==> src/rtl/sr_cmd_sequencer.sv <==
// sr_cmd_sequencer: turns SET/CLEAR/TOGGLE/NOP commands into s/r pulses
// of cmd_hold+1 cycles, each followed by GAP_CYC cycles of s=r=0.
// Ports: clk, reset (async, high); cmd_valid/cmd_ready/cmd_op/cmd_hold
// command handshake; q_fb flip-flop readback; s, r registered pulses;
// busy = active or queued.
// Define SR_SEQ_FIFO_EN for a FIFO_DEPTH-entry command FIFO.
module sr_cmd_sequencer #(
  parameter int HOLD_W     = 4,
  parameter int GAP_CYC    = 1,
  parameter int FIFO_DEPTH = 4
) (
  input  logic              clk,
  input  logic              reset,
  input  logic              cmd_valid,
  output logic              cmd_ready,
  input  logic [1:0]        cmd_op,
  input  logic [HOLD_W-1:0] cmd_hold,
  input  logic              q_fb,
  output logic              s,
  output logic              r,
  output logic              busy
);

  typedef enum logic [1:0] {
    IDLE,
    DRIVE,
    GAP
  } state_t;

  localparam logic [1:0] OP_NOP = 2'b00;
  localparam logic [1:0] OP_SET = 2'b10;
  localparam logic [1:0] OP_TGL = 2'b11;

  localparam logic [3:0] GAP_LD =
    4'(GAP_CYC - 1);

  if (GAP_CYC < 1 || GAP_CYC > 15) begin : g_gap_chk
    $error("GAP_CYC must be 1..15");
  end

  if (FIFO_DEPTH < 2 ||
      (FIFO_DEPTH & (FIFO_DEPTH - 1)) != 0)
  begin : g_fd_chk
    $error("FIFO_DEPTH must be pow2 >= 2");
  end

  state_t            state;
  state_t            state_nxt;
  logic [HOLD_W-1:0] hold_cnt;
  logic [HOLD_W-1:0] hold_nxt;
  logic [3:0]        gap_cnt;
  logic [3:0]        gap_nxt;
  logic              pol_q;
  logic              pol_nxt;
  logic              s_nxt;
  logic              r_nxt;

  logic              hd_valid;
  logic [1:0]        hd_op;
  logic [HOLD_W-1:0] hd_hold;
  logic              queued;
  logic              take;
  logic              fire;
  logic              fire_pol;

  // Head command is consumed only in IDLE.
  assign take = (state == IDLE) && hd_valid;
  assign fire = take && (hd_op != OP_NOP);

`ifdef SR_SEQ_FIFO_EN
  localparam int AW = $clog2(FIFO_DEPTH);
  localparam int CW = AW + 1;

  logic [1:0]        mem_op   [FIFO_DEPTH];
  logic [HOLD_W-1:0] mem_hold [FIFO_DEPTH];
  logic [AW-1:0]     wr_ptr;
  logic [AW-1:0]     rd_ptr;
  logic [CW-1:0]     count;
  logic              full;
  logic              push;
  logic              pop;

  assign full     = (count == CW'(FIFO_DEPTH));
  assign push     = cmd_valid && !full;
  assign pop      = take;
  assign hd_valid = (count != '0);
  assign hd_op    = mem_op[rd_ptr];
  assign hd_hold  = mem_hold[rd_ptr];
  assign queued   = hd_valid;

  always_ff @(posedge clk or posedge reset) begin
    if (reset) begin
      wr_ptr <= '0;
      rd_ptr <= '0;
      count  <= '0;
    end else begin
      if (push) wr_ptr <= wr_ptr + AW'(1);
      if (pop)  rd_ptr <= rd_ptr + AW'(1);
      if (push && !pop)
        count <= count + CW'(1);
      else if (pop && !push)
        count <= count - CW'(1);
    end
  end

  always_ff @(posedge clk) begin
    if (push) begin
      mem_op[wr_ptr]   <= cmd_op;
      mem_hold[wr_ptr] <= cmd_hold;
    end
  end
`else
  assign hd_valid = cmd_valid;
  assign hd_op    = cmd_op;
  assign hd_hold  = cmd_hold;
  assign queued   = 1'b0;
`endif

  // TOGGLE picks the polarity that flips q.
  always_comb begin
    fire_pol = 1'b0;
    unique case (1'b1)
      (hd_op == OP_SET): fire_pol = 1'b1;
      (hd_op == OP_TGL): fire_pol = ~q_fb;
      default:           fire_pol = 1'b0;
    endcase
  end

  always_ff @(posedge clk or posedge reset) begin
    if (reset) begin
      state    <= IDLE;
      hold_cnt <= '0;
      gap_cnt  <= '0;
      pol_q    <= 1'b0;
      s        <= 1'b0;
      r        <= 1'b0;
    end else begin
      state    <= state_nxt;
      hold_cnt <= hold_nxt;
      gap_cnt  <= gap_nxt;
      pol_q    <= pol_nxt;
      s        <= s_nxt;
      r        <= r_nxt;
    end
  end

  always_comb begin
    state_nxt = state;
    hold_nxt  = hold_cnt;
    gap_nxt   = gap_cnt;
    pol_nxt   = pol_q;
    unique case (state)
      IDLE: begin
        if (fire) begin
          state_nxt = DRIVE;
          hold_nxt  = hd_hold;
          pol_nxt   = fire_pol;
        end
      end
      DRIVE: begin
        if (hold_cnt == '0) begin
          state_nxt = GAP;
          gap_nxt   = GAP_LD;
        end else begin
          hold_nxt = hold_cnt - HOLD_W'(1);
        end
      end
      GAP: begin
        if (gap_cnt == 4'd0)
          state_nxt = IDLE;
        else
          gap_nxt = gap_cnt - 4'd1;
      end
      default: state_nxt = IDLE;
    endcase
  end

  // s/r register the upcoming state, so they
  // track DRIVE exactly and can never both be 1.
  always_comb begin
    s_nxt = 1'b0;
    r_nxt = 1'b0;
    if (state_nxt == DRIVE) begin
      s_nxt = pol_nxt;
      r_nxt = ~pol_nxt;
    end
    busy = (state != IDLE) || queued;
`ifdef SR_SEQ_FIFO_EN
    cmd_ready = !full;
`else
    cmd_ready = (state == IDLE);
`endif
  end

endmodule

==> config.mk <==
export PLATFORM = ihp-sg13g2
export DESIGN_NAME = sr_cmd_sequencer
export DESIGN_NICKNAME = d
export VERILOG_FILES = /design/src/rtl/sr_cmd_sequencer.sv
export SDC_FILE = /design/constraint.sdc
export NUM_CORES = 1
export LEC_CHECK = 0
export BUFFER_PORTS_ARGS = -buffer_cell sg13g2_buf_1
export CAP_MARGIN = 40
export CORE_UTILIZATION = 25
export DETAILED_ROUTE_END_ITERATION = 7
export RECOVER_POWER = 25
export SLEW_MARGIN = 20
export SYNTH_ARGS = -nofsm -noshare
export SYNTH_HDL_FRONTEND = slang
export SYNTH_SLANG_ARGS = --single-unit
==> constraint.sdc <==
create_clock -name clk -period 0.8 [get_ports clk]
set_input_delay 0.16 -clock clk [delete_from_list [all_inputs] [get_ports clk]]
set_output_delay 0.16 -clock clk [all_outputs]
set_load 0.01 [all_outputs]
==> Flow_metrics.wiki, run 1 <==
{| class="wikitable"
! Metric !! Value
|-
| Result of the run || finished with violations
|-
| Non-Filler Instances || 104
|-
| Post-route antenna net violation count || 0
|-
| Cell Count Post-Placement || 93
|-
| CP Capture Type || output port
|-
| Hold WC Path Type || in2reg
|-
| Max Freq || 1240 MHz
|-
| Final worst path period need || 806 ps
|-
| Top cell type's share of synthesized area || 0.558
|-
| Power share of the combinational group || 0.385
|-
| Clock tree root buffer cell || sg13g2_buf_2
|-
| Count of cells along the worst register-to-register path || 5
|-
| Required time at the worst-slack endpoint || 640 ps
|-
| Die Span X || 103 um
|-
| Clock insertion delay at the later pin of the skew report || 170 ps
|-
| Worst Setup EP || cmd_ready
|-
| Die ar. || 0.0105 mm2
|-
| Vias after detailed routing || 564
|-
| Seq cells post-synth || 13
|-
| Chip Height || 103 um
|-
| Detailed-routing wirelength on Metal2 || 1200 um
|-
| Wire length of the first global-routing pass || 3410 um
|-
| Maximum number of pins on one net before global-route repair || 9
|-
| Peak VDD IR || 13.3 mV
|-
| Starting density of the core || 0.264
|-
| Count of input and output buffers || 13
|-
| Leading register cell type out of synthesis || sg13g2_dfrbpq_1
|-
| Ports placed on the boundary || 14
|-
| Mean cell area of the mapped netlist || 16.5 um2
|-
| Gate Count Post-Synth || 69
|-
| Power density of the placed cells || 1590 mW/mm2
|-
| Minimum setup slack after placement || -65.7 ps
|-
| CTS tree || done
|-
| Share of total power in sequential cells || 0.527
|-
| Reg-to-reg endpoint || gap_cnt[3]
|-
| Static power due to leakage || 182 nW
|-
| Number of library cell types mapped by synthesis || 20
|-
| Peak fanout along the critical path || 4
|-
| Arr. time, crit path || 650 ps
|-
| Core outline area || 0.00432 mm2
|-
| Metal3 wire length || 902 um
|-
| Net count reported at finish || 115
|-
| Post-route fraction of the period consumed by the critical path || 1.01
|-
| Post-route DRC || 0
|-
| Total wirelength of the detailed-routed design || 2120 um
|-
| Dominant cell type by area after synthesis || sg13g2_dfrbpq_1
|-
| Number of well-tap cells placed || 0
|-
| Max-capacitance violation count || 0
|-
| Max-slew violation total from the final report || 0
|-
| Syn Nets || 79
|-
| Post-Route Skew || 4.54 ps
|-
| Source of the critical timing path || state[1]
|-
| Net Switching || 608 uW
|-
| Placement Rows || 17
|-
| Number of iterations in the first detailed-routing pass || 3
|-
| CTS sink count || 13
|-
| Maximum buffer depth of the clock tree || 2
|-
| Max layer used || Metal4
|-
| Cell types occupying the most area after synthesis || sg13g2_dfrbpq_1 (56%), sg13g2_o21ai_1 (7.9%), sg13g2_nand2_1 (6.4%)
|-
| Setup repair after global routing missed its margin || yes
|-
| Metal4 WL || 16 um
|-
| Via count of the first global-routing pass || 596
|-
| Fraction of power spent switching nets || 0.260
|-
| Synth-to-layout area growth || 29.1%
|-
| First-iteration detailed-routing DRC count || 35
|-
| Netlist area before placement || 0.00114 mm2
|-
| Wirelength per Cell || 20.4 um
|-
| Yosys synthesis warning count || 1
|-
| Reg-to-Reg Start || state[1]
|-
| Internal power summed over all cells || 1.73 mW
|-
| Slack of the worst reg-to-reg path || 10 ps
|-
| Clock transition at the registers of the reported paths || 70 ps
|-
| Type of origin of the critical path || register
|-
| Per-cell via count in the routed design || 5.42
|-
| Ratio of cells with drive above 1 in the final layout || 0.212
|-
| Hold violation total from the final report || 0
|-
| Number of levels the H-tree was split into || 1
|-
| Proportion of synthesized chip area in sequential cells || 0.558
|-
| Setup-failing EPs final || 2
|-
| Gpl congestion || 0.457
|-
| Most repeated cell in the gate-level netlist after synthesis || sg13g2_dfrbpq_1
|-
| Least setup slack across all paths after layout || -5.89 ps
|-
| Number of antenna violations at the first check in global routing || 0
|-
| DP Wirelength || 1650 um
|-
| Most common library cells after synthesis || sg13g2_dfrbpq_1 (13), sg13g2_nand2_1 (10), sg13g2_o21ai_1 (10), sg13g2_nand2b_1 (5), sg13g2_nand3_1 (5)
|-
| Worst setup path class || reg2out
|-
| Residual overflow from global routing || 0
|-
| Number of clock buffers inserted by TritonCTS || 3
|-
| Antenna fix cells || 0
|-
| Max-fanout violation count || 0
|-
| Global-route usage over all layers || 0.0292
|-
| Violations in the final reports || setup timing
|-
| Slew of the pin with the lowest slew margin || 244 ps
|-
| Tightest slew margin relative to the limit || 0.903
|-
| Proportion of power drawn by the clock network || 0.088
|}
## what timing repair did
item / in CTS / in global routing
pin swaps: 4 / 4
setup buffers: 5 / 2
hold endpoints to repair: 0 / 0
endpoints found under the setup margin: 13 / 14
resized for setup: 9 / 5
hold buffers: 0 / 0
## cell type report
| cell class | count | area, um2 |
|---|---|---|
| fillers | 298 | 2840 |
| flip-flops and latches | 13 | 640 |
| multi-input cells | 52 | 499 |
| repair buffers | 31 | 274 |
| clock buffers | 3 | 27.2 |
| inverters | 4 | 27.2 |
| clock inverters | 1 | 5.44 |
## through the flow
step / utilization / power, mW / setup TNS [ps] / hold slack [ps] / cell area (um2)
after global routing: 0.341 / 2.48 / -317 / 150 / 1470
after detailed placement: 0.305 / 1.95 / -276 / 267 / 1320
final: 0.341 / 2.34 / -8.19 / 161 / 1470
after CTS: 0.332 / 2.29 / -38.4 / 148 / 1430
after floorplan: - / 1.70 / 0 / 257 / 1140
after global placement: 0.305 / 1.95 / -58.6 / 267 / 1320
## critical path: stages, from the launching register on
cell and delay [ps]:
sg13g2_dfrbpq_2 210, sg13g2_or2_2 170, sg13g2_inv_4 40, sg13g2_buf_8 70
## flip-flops by register name, indices dropped and copies added, names as in the netlist
register  flops
gap_cnt       4
hold_cnt      4
pol_q         1
r             1
s             1
state         2
## cells by family (layout without fill, tap and decap cells)
kind of cell    count (synthesis)  count (layout)  synth area share
flops                          13              13             0.558
compound gates                 14              14             0.116
buf+inv                         4              39            0.0191
simple gates                   38              38             0.307
## power by group through the flow
stage	registers, mW	logic, mW	clock network (mW)
floorplan	1.25	0.446	0
global placement	1.25	0.695	0
detailed placement	1.25	0.703	0
CTS	1.23	0.841	0.215
global route	1.24	1.00	0.233
finish	1.23	0.901	0.206
## worst min path at each step
| stage | cells after the start | slack, ps | endpoint | from |
|---|---|---|---|---|
| floorplan | 1 | 260 | r | pol_q |
| detailed placement | 1 | 270 | r | pol_q |
| CTS | 3 | 150 | hold_cnt[3] | cmd_hold[3] |
| global route | 3 | 150 | hold_cnt[3] | cmd_hold[3] |
| global placement | 1 | 270 | r | pol_q |
| finish | 3 | 160 | hold_cnt[3] | cmd_hold[3] |
## cell usage in the layout (no fill, tap or decap), drive strengths merged
cell and n:
buf 34, dfrbpq 13, o21ai 10, nand2 10, nand2b 6, nand3 5
inv 5, nor2b 4, a22oi 3, nor2 3, or2 3, nand3b 2
nor3 2, and2 1, a21oi 1, or3 1, and3 1
## routing by layer
| layer | GRT usage | up-vias |
|---|---|---|
| Metal5 | 0 | - |
| Metal4 | 0 | 0 |
| Metal3 | 0.0483 | 4 |
| Metal2 | 0.0715 | 243 |
| Metal1 | - | 317 |
Power figures use the tool's default switching activity.
==> inputs of run 2 (changes only) <==
CORE_AREA = 18 18 81 84   (was not set)
CORE_UTILIZATION = not set   (was 25)
DIE_AREA = 0 0 99 102   (was not set)
==> run 2 against run 1 <==
The run still ends with setup timing unresolved. Sequential share of layout area is 1.7 points higher. Total power is 4.8% lower. Global-route usage is 0.13 points lower. Setup slack worse by 11 ps. Clock power is 3% higher. Utilization is 1.3 points higher. Wire length is 8.0% lower. Non-clock buffer count is 1 lower. Via count is 1.2% lower. Worst hold slack worse by 4.7 ps. Critical path type unchanged. Largest power group unchanged.
==> Flow_metrics.wiki, run 2 (synthesis gave the netlist of run 1 again) <==
{| class="wikitable"
! Metric !! Value
|-
| Post-route DRC || 0 (unchanged)
|-
| Biggest regs || gap_cnt: 4 flops, hold_cnt: 4 flops, state: 2 flops
|-
| First-iteration detailed-routing DRC count || 15 (-57%)
|-
| Peak VDD IR || 5.92 mV (-55%)
|-
| Number of antenna violations at the first check in global routing || 0 (unchanged)
|-
| Fill count || 276 (-7.4%)
|-
| Ratio of cells with drive above 1 in the final layout || 0.146 (-0.0659)
|-
| Violations in the final reports || setup timing
|-
| CP Capture Type || output port
|-
| CTS tree || done
|-
| Leading cell types in the layout, fill and taps excluded || sg13g2_buf_1 (27), sg13g2_dfrbpq_1 (11), sg13g2_nand2_1 (10), sg13g2_o21ai_1 (10)
|-
| Number of levels the H-tree was split into || 1 (unchanged)
|-
| Result of the run || finished with violations
|-
| Total wirelength of the detailed-routed design || 1950 um (-8.0%)
|-
| Ports placed on the boundary || 14 (unchanged)
|-
| Max Freq || 1220 MHz (-1.4%)
|-
| Cell Count Post-Placement || 92 (-1.1%)
|-
| Hold WC Path Type || in2reg
|-
| Residual overflow from global routing || 0 (unchanged)
|-
| Setup-failing EPs final || 3 (+1)
|-
| Final worst path period need || 817 ps (+11.4 ps)
|-
| Die ar. || 0.0101 mm2 (-4.0%)
|-
| Hold violation total from the final report || 0 (unchanged)
|-
| Placed instance area || 0.00132 mm2 (-0.14%)
|-
| Wirelength per Cell || 18.9 um (-7.1%)
|-
| Max-slew violation total from the final report || 0 (unchanged)
|-
| Non-Filler Instances || 103 (-0.96%)
|-
| Least setup slack across all paths after layout || -17.3 ps (-11.4 ps)
|-
| Maximum number of pins on one net before global-route repair || 8 (-1)
|-
| Post-route antenna net violation count || 0 (unchanged)
|-
| Post-Route Skew || 3.38 ps (-1.16 ps)
|-
| Metal4 WL || 3 um (-81%)
|-
| Number of buffers added to fix hold violations after cts || 0 (unchanged)
|-
| Number of well-tap cells placed || 0 (unchanged)
|-
| Worst-case hold slack || 156 ps (-4.66 ps)
|-
| Post-route fraction of the period consumed by the critical path || 1.02 (+0.0143)
|-
| CTS sink count || 13 (unchanged)
|-
| Clock insertion delay at the later pin of the skew report || 170 ps (about the same)
|-
| Antenna fix cells || 0 (unchanged)
|-
| Arr. time, crit path || 660 ps (about the same)
|-
| Maximum buffer depth of the clock tree || 2 (unchanged)
|-
| Slew of the pin with the lowest slew margin || 203 ps (-40.4 ps)
|-
| Per-cell via count in the routed design || 5.41 (-0.28%)
|-
| DP Wirelength || 1520 um (-8.0%)
|-
| Number of clock buffers inserted by TritonCTS || 3 (unchanged)
|-
| Static power due to leakage || 165 nW (-9.4%)
|-
| Synth-to-layout area growth || 24.3%
|-
| Placement Rows || 17 (unchanged)
|-
| Tightest slew margin relative to the limit || 0.919 (+0.0161)
|-
| Starting density of the core || 0.285 (+0.0203)
|-
| Required time at the worst-slack endpoint || 640 ps (about the same)
|-
| Global-route usage over all layers || 0.0280 (-0.00126)
|-
| Gpl congestion || 0.497 (+8.8%)
|-
| Setup repair after global routing missed its margin || yes
|-
| Peak fanout along the critical path || 4 (unchanged)
|-
| Die Span X || 99 um (-3.5%)
|-
| Core outline area || 0.00401 mm2 (-7.1%)
|-
| Minimum setup slack after placement || -38.8 ps (+26.9 ps)
|-
| Type of origin of the critical path || register
|-
| Most common cell after layout, fill and taps aside || sg13g2_buf_1
|-
| Power density of the placed cells || 1570 mW/mm2 (-1.1%)
|-
| Vias after detailed routing || 557 (-1.2%)
|-
| Count of input and output buffers || 13 (unchanged)
|-
| Wire length of the first global-routing pass || 3150 um (-7.8%)
|-
| Metal3 wire length || 848 um (-6.0%)
|-
| Via count of the first global-routing pass || 561 (-5.9%)
|-
| Design Area, Final || 0.00142 mm2 (-3.7%)
|-
| Clock transition at the registers of the reported paths || 80 ps (about the same)
|-
| Net count reported at finish || 114 (-0.87%)
|-
| Chip Height || 102 um (-0.55%)
|-
| Clock tree root buffer cell || sg13g2_buf_2
|-
| Max-capacitance violation count || 0 (unchanged)
|-
| Max-fanout violation count || 0 (unchanged)
|-
| Detailed-routing wirelength on Metal2 || 1100 um (-8.5%)
|-
| Number of iterations in the first detailed-routing pass || 3 (unchanged)
|-
| Worst setup path class || reg2out
|}
-- run 2: cell count changes in the layout (fill, tap and decap cells not counted), moves of 2 or more --
cell,delta
sg13g2_buf_2,-3
sg13g2_nand2_1,+2
sg13g2_buf_8,-2
sg13g2_nand2_2,-2
sg13g2_buf_1,+4
-- run 2: layout make-up --
| class | count | area, um2 | share of cell area |
|---|---|---|---|
| clock inverters | 1 | 5.44 | 0.00384 |
| clock buffers | 3 | 27.2 | 0.0192 |
| inverters | 4 | 23.6 | 0.0166 |
| repair buffers | 30 | 229 | 0.161 |
| multi-input cells | 52 | 494 | 0.348 |
| flip-flops and latches | 13 | 640 | 0.451 |
-- run 2: routing by layer --
| metal | vias to the layer above | track usage | part of all wire |
|---|---|---|---|
| Metal5 | - | 0 | 0 |
| Metal4 | 0 | 0 | 0.0015 |
| Metal3 | 2 | 0.0453 | 0.43 |
| Metal2 | 241 | 0.0686 | 0.56 |
| Metal1 | 314 | - | - |
-- run 2: through the flow --
stage	TNS, ps	power [mW]	utilization
after global placement	-4.05	1.93	0.329
after CTS	-31.6	2.20	0.348
after global routing	-729	2.36	0.354
final	-19.0	2.23	0.354
after floorplan	0	1.70	-
after detailed placement	-62.6	1.94	0.329
-- run 2: worst max-delay path: stages (launching register included) --
cell	delay (ps)
sg13g2_dfrbpq_2	210
sg13g2_or2_2	160
sg13g2_inv_2	40
sg13g2_buf_2	80
-- run 2: what timing repair did --
item | in CTS | in global routing
resized for setup | 5 | 1
pin swaps | 2 | 5
setup buffers | 4 | 3
setup endpoints to repair | 9 | 13
-- run 2: final timing paths --
check,from,end,slack (ps),cells past startpoint
worst max-delay path,state[0],cmd_ready,-20,3
worst min-delay path,cmd_hold[3],hold_cnt[3],160,3
worst max register to register,state[1],r,0,5
worst min register to register,pol_q,r,310,1
max in group asynchronous,reset,hold_cnt[2],370,3
min in group asynchronous,reset,r,380,3
-- run 2: report_power, final --
| group | total [mW] | internal (mW) | switching (mW) |
|---|---|---|---|
| Clock | 0.212 | 0.0793 | 0.133 |
| Sequential | 1.23 | 1.17 | 0.0627 |
| Combinational | 0.784 | 0.392 | 0.392 |
| Total | 2.23 | 1.64 | 0.587 |
==> inputs of run 3 (changes only) <==
CTS_CLUSTER_SIZE = 7   (was not set)
GPL_TIMING_DRIVEN = 1   (was not set)
SKIP_LAST_GASP = 1   (was not set)
==> run 3 against run 2 <==
The flow still finishes with violations (setup timing). Clock-buffer cell count unchanged. Global-route usage unchanged. Worst hold slack unchanged. Critical endpoint unchanged. First-iteration DRC count is 33% higher. Combinational power hardly changed. Largest power group unchanged. Sequential share of layout area is the same. Die area stayed put. Maximum frequency unchanged. Via count is the same. Flip-flop and latch count did not move. Critical path depth unchanged. Cell area unchanged.
==> Flow_metrics.wiki, run 3 (synthesis gave the netlist of run 1 again) <==
{| class="wikitable"
! Metric !! Value
|-
| Fill count || 276 (unchanged)
|-
| Wirelength per Cell || 18.9 um (about the same)
|-
| Number of clock buffers inserted by TritonCTS || 3 (unchanged)
|-
| Net count reported at finish || 114 (unchanged)
|-
| Clock tree root buffer cell || sg13g2_buf_2
|-
| Required time at the worst-slack endpoint || 640 ps (about the same)
|-
| Number of buffers added to fix hold violations after cts || 0 (unchanged)
|-
| First-iteration detailed-routing DRC count || 20 (+5)
|-
| Ports placed on the boundary || 14 (unchanged)
|-
| Hold path startpoint || cmd_hold[3]
|-
| Static power due to leakage || 165 nW (unchanged)
|-
| Final Util || 0.354 (unchanged)
|-
| Count of input and output buffers || 13 (unchanged)
|-
| Most common cell after layout, fill and taps aside || sg13g2_buf_1
|-
| Total wirelength of the detailed-routed design || 1950 um (about the same)
|-
| Biggest regs || gap_cnt: 4 flops, hold_cnt: 4 flops, state: 2 flops
|-
| Max Freq || 1220 MHz (unchanged)
|-
| Placement Rows || 17 (unchanged)
|-
| Number of antenna violations at the first check in global routing || 0 (unchanged)
|-
| Peak fanout along the critical path || 4 (unchanged)
|-
| Global-route usage over all layers || 0.0280 (unchanged)
|-
| Hold path endpoint || hold_cnt[3]
|-
| Slack of the worst reg-to-reg path || 0 ps (unchanged)
|-
| CP Capture Type || output port
|-
| DP Wirelength || 1520 um (unchanged)
|-
| Count of cells along the worst register-to-register path || 5 (unchanged)
|-
| Die ar. || 0.0101 mm2 (unchanged)
|-
| Post-route antenna net violation count || 0 (unchanged)
|-
| Gpl congestion || 0.497 (unchanged)
|-
| Residual overflow from global routing || 0 (unchanged)
|-
| Result of the run || finished with violations
|-
| Post-Route Skew || 3.38 ps (unchanged)
|-
| CTS sink count || 13 (unchanged)
|-
| Number of well-tap cells placed || 0 (unchanged)
|-
| Arr. time, crit path || 660 ps (about the same)
|-
| Hold path cells || 3 (unchanged)
|-
| Via count of the first global-routing pass || 561 (unchanged)
|-
| Tightest slew margin relative to the limit || 0.919 (unchanged)
|-
| Reg-to-reg endpoint || r
|-
| Worst setup path class || reg2out
|-
| Ratio of cells with drive above 1 in the final layout || 0.146 (unchanged)
|-
| Antenna fix cells || 0 (unchanged)
|-
| Hold WC Path Type || in2reg
|-
| Violations in the final reports || setup timing
|-
| Post-route DRC || 0 (unchanged)
|-
| Slew of the pin with the lowest slew margin || 203 ps (unchanged)
|-
| Least setup slack across all paths after layout || -17.3 ps (unchanged)
|-
| Type of origin of the critical path || register
|-
| Reg-to-Reg Start || state[1]
|-
| Max-slew violation total from the final report || 0 (unchanged)
|-
| Clock insertion delay at the later pin of the skew report || 170 ps (about the same)
|-
| Power density of the placed cells || 1570 mW/mm2 (about the same)
|-
| Chip Height || 102 um (unchanged)
|-
| Hold violation total from the final report || 0 (unchanged)
|-
| Leading cell types in the layout, fill and taps excluded || sg13g2_buf_1 (27), sg13g2_dfrbpq_1 (11), sg13g2_nand2_1 (10), sg13g2_o21ai_1 (10)
|-
| Die Span X || 99 um (unchanged)
|-
| CTS tree || done
|-
| Number of levels the H-tree was split into || 1 (unchanged)
|-
| Clock transition at the registers of the reported paths || 80 ps (about the same)
|-
| Final worst path period need || 817 ps (unchanged)
|-
| Peak VDD IR || 5.92 mV (about the same)
|-
| Number of iterations in the first detailed-routing pass || 3 (unchanged)
|-
| Core outline area || 0.00401 mm2 (unchanged)
|-
| Max-capacitance violation count || 0 (unchanged)
|-
| Maximum number of pins on one net before global-route repair || 8 (unchanged)
|-
| Starting density of the core || 0.285 (unchanged)
|-
| Setup repair after global routing missed its margin || yes
|-
| Vias after detailed routing || 557 (unchanged)
|-
| Maximum buffer depth of the clock tree || 2 (unchanged)
|-
| Per-cell via count in the routed design || 5.41 (unchanged)
|-
| Synth-to-layout area growth || 24.3% (unchanged)
|-
| Max-fanout violation count || 0 (unchanged)
|-
| Post-route fraction of the period consumed by the critical path || 1.02 (unchanged)
|-
| Setup-failing EPs final || 3 (unchanged)
|-
| Total design power || 2.23 mW (about the same)
|-
| Wire length of the first global-routing pass || 3150 um (unchanged)
|}
-- run 3: final cells by class --
class | count | area [um2] | area share
clock buffers | 3 | 27.2 | 0.0192
clock inverters | 1 | 5.44 | 0.00384
inverters | 4 | 23.6 | 0.0166
multi-input cells | 52 | 494 | 0.348
flip-flops and latches | 13 | 640 | 0.451
repair buffers | 30 | 229 | 0.161
-- run 3: per-stage QoR --
step | instance area (um2) | setup TNS, ps | worst slack (ps) | instances | hold WS, ps
after floorplan | 1140 | 0 | 53.1 | 69 | 257
after global placement | 1320 | -4.05 | -4.05 | 92 | 281
after detailed placement | 1320 | -62.6 | -38.8 | 92 | 291
after CTS | 1390 | -44.9 | -21.5 | 100 | 146
after global routing | 1420 | -729 | -67.7 | 103 | 151
final | 1420 | -19.0 | -17.3 | 103 | 156
-- run 3: worst max-delay path: stages (launching register included) --
cell and delay [ps]:
sg13g2_dfrbpq_2 210, sg13g2_or2_2 160, sg13g2_inv_2 40, sg13g2_buf_2 80
-- run 3: power breakdown --
group	internal, mW	switching [mW]	total (mW)
clock	0.0793	0.133	0.212
combinational	0.392	0.392	0.784
sequential	1.17	0.0627	1.23
total	1.64	0.587	2.23
-- run 3: worst max-delay path by stage --
stage                          from     endpoint  slack (ps)  depth (start not counted)
final                      state[0]    cmd_ready         -20                          3
after global routing       state[1]   gap_cnt[0]         -70                          6
after CTS                  state[0]    cmd_ready         -20                          3
after detailed placement  cmd_op[0]  hold_cnt[2]         -40                          5
after global placement    cmd_op[0]  hold_cnt[2]          -4                          5
after floorplan            state[1]  hold_cnt[0]          50                          5
-- run 3: per-layer routing --
metal   GRT usage  routed length (um)  vias up
Metal5          0                   0        -
Metal2     0.0686                1100      241
Metal4          0                   3        0
Metal3     0.0453                 847        2
Metal1          -                   -      314
-- run 3: what timing repair did --
action / in CTS / in global routing
endpoints found under the setup margin: 9 / 13
pin swaps: 2 / 5
setup buffers: 4 / 3
resized for setup: 4 / 2
gates cloned: 0 / 0
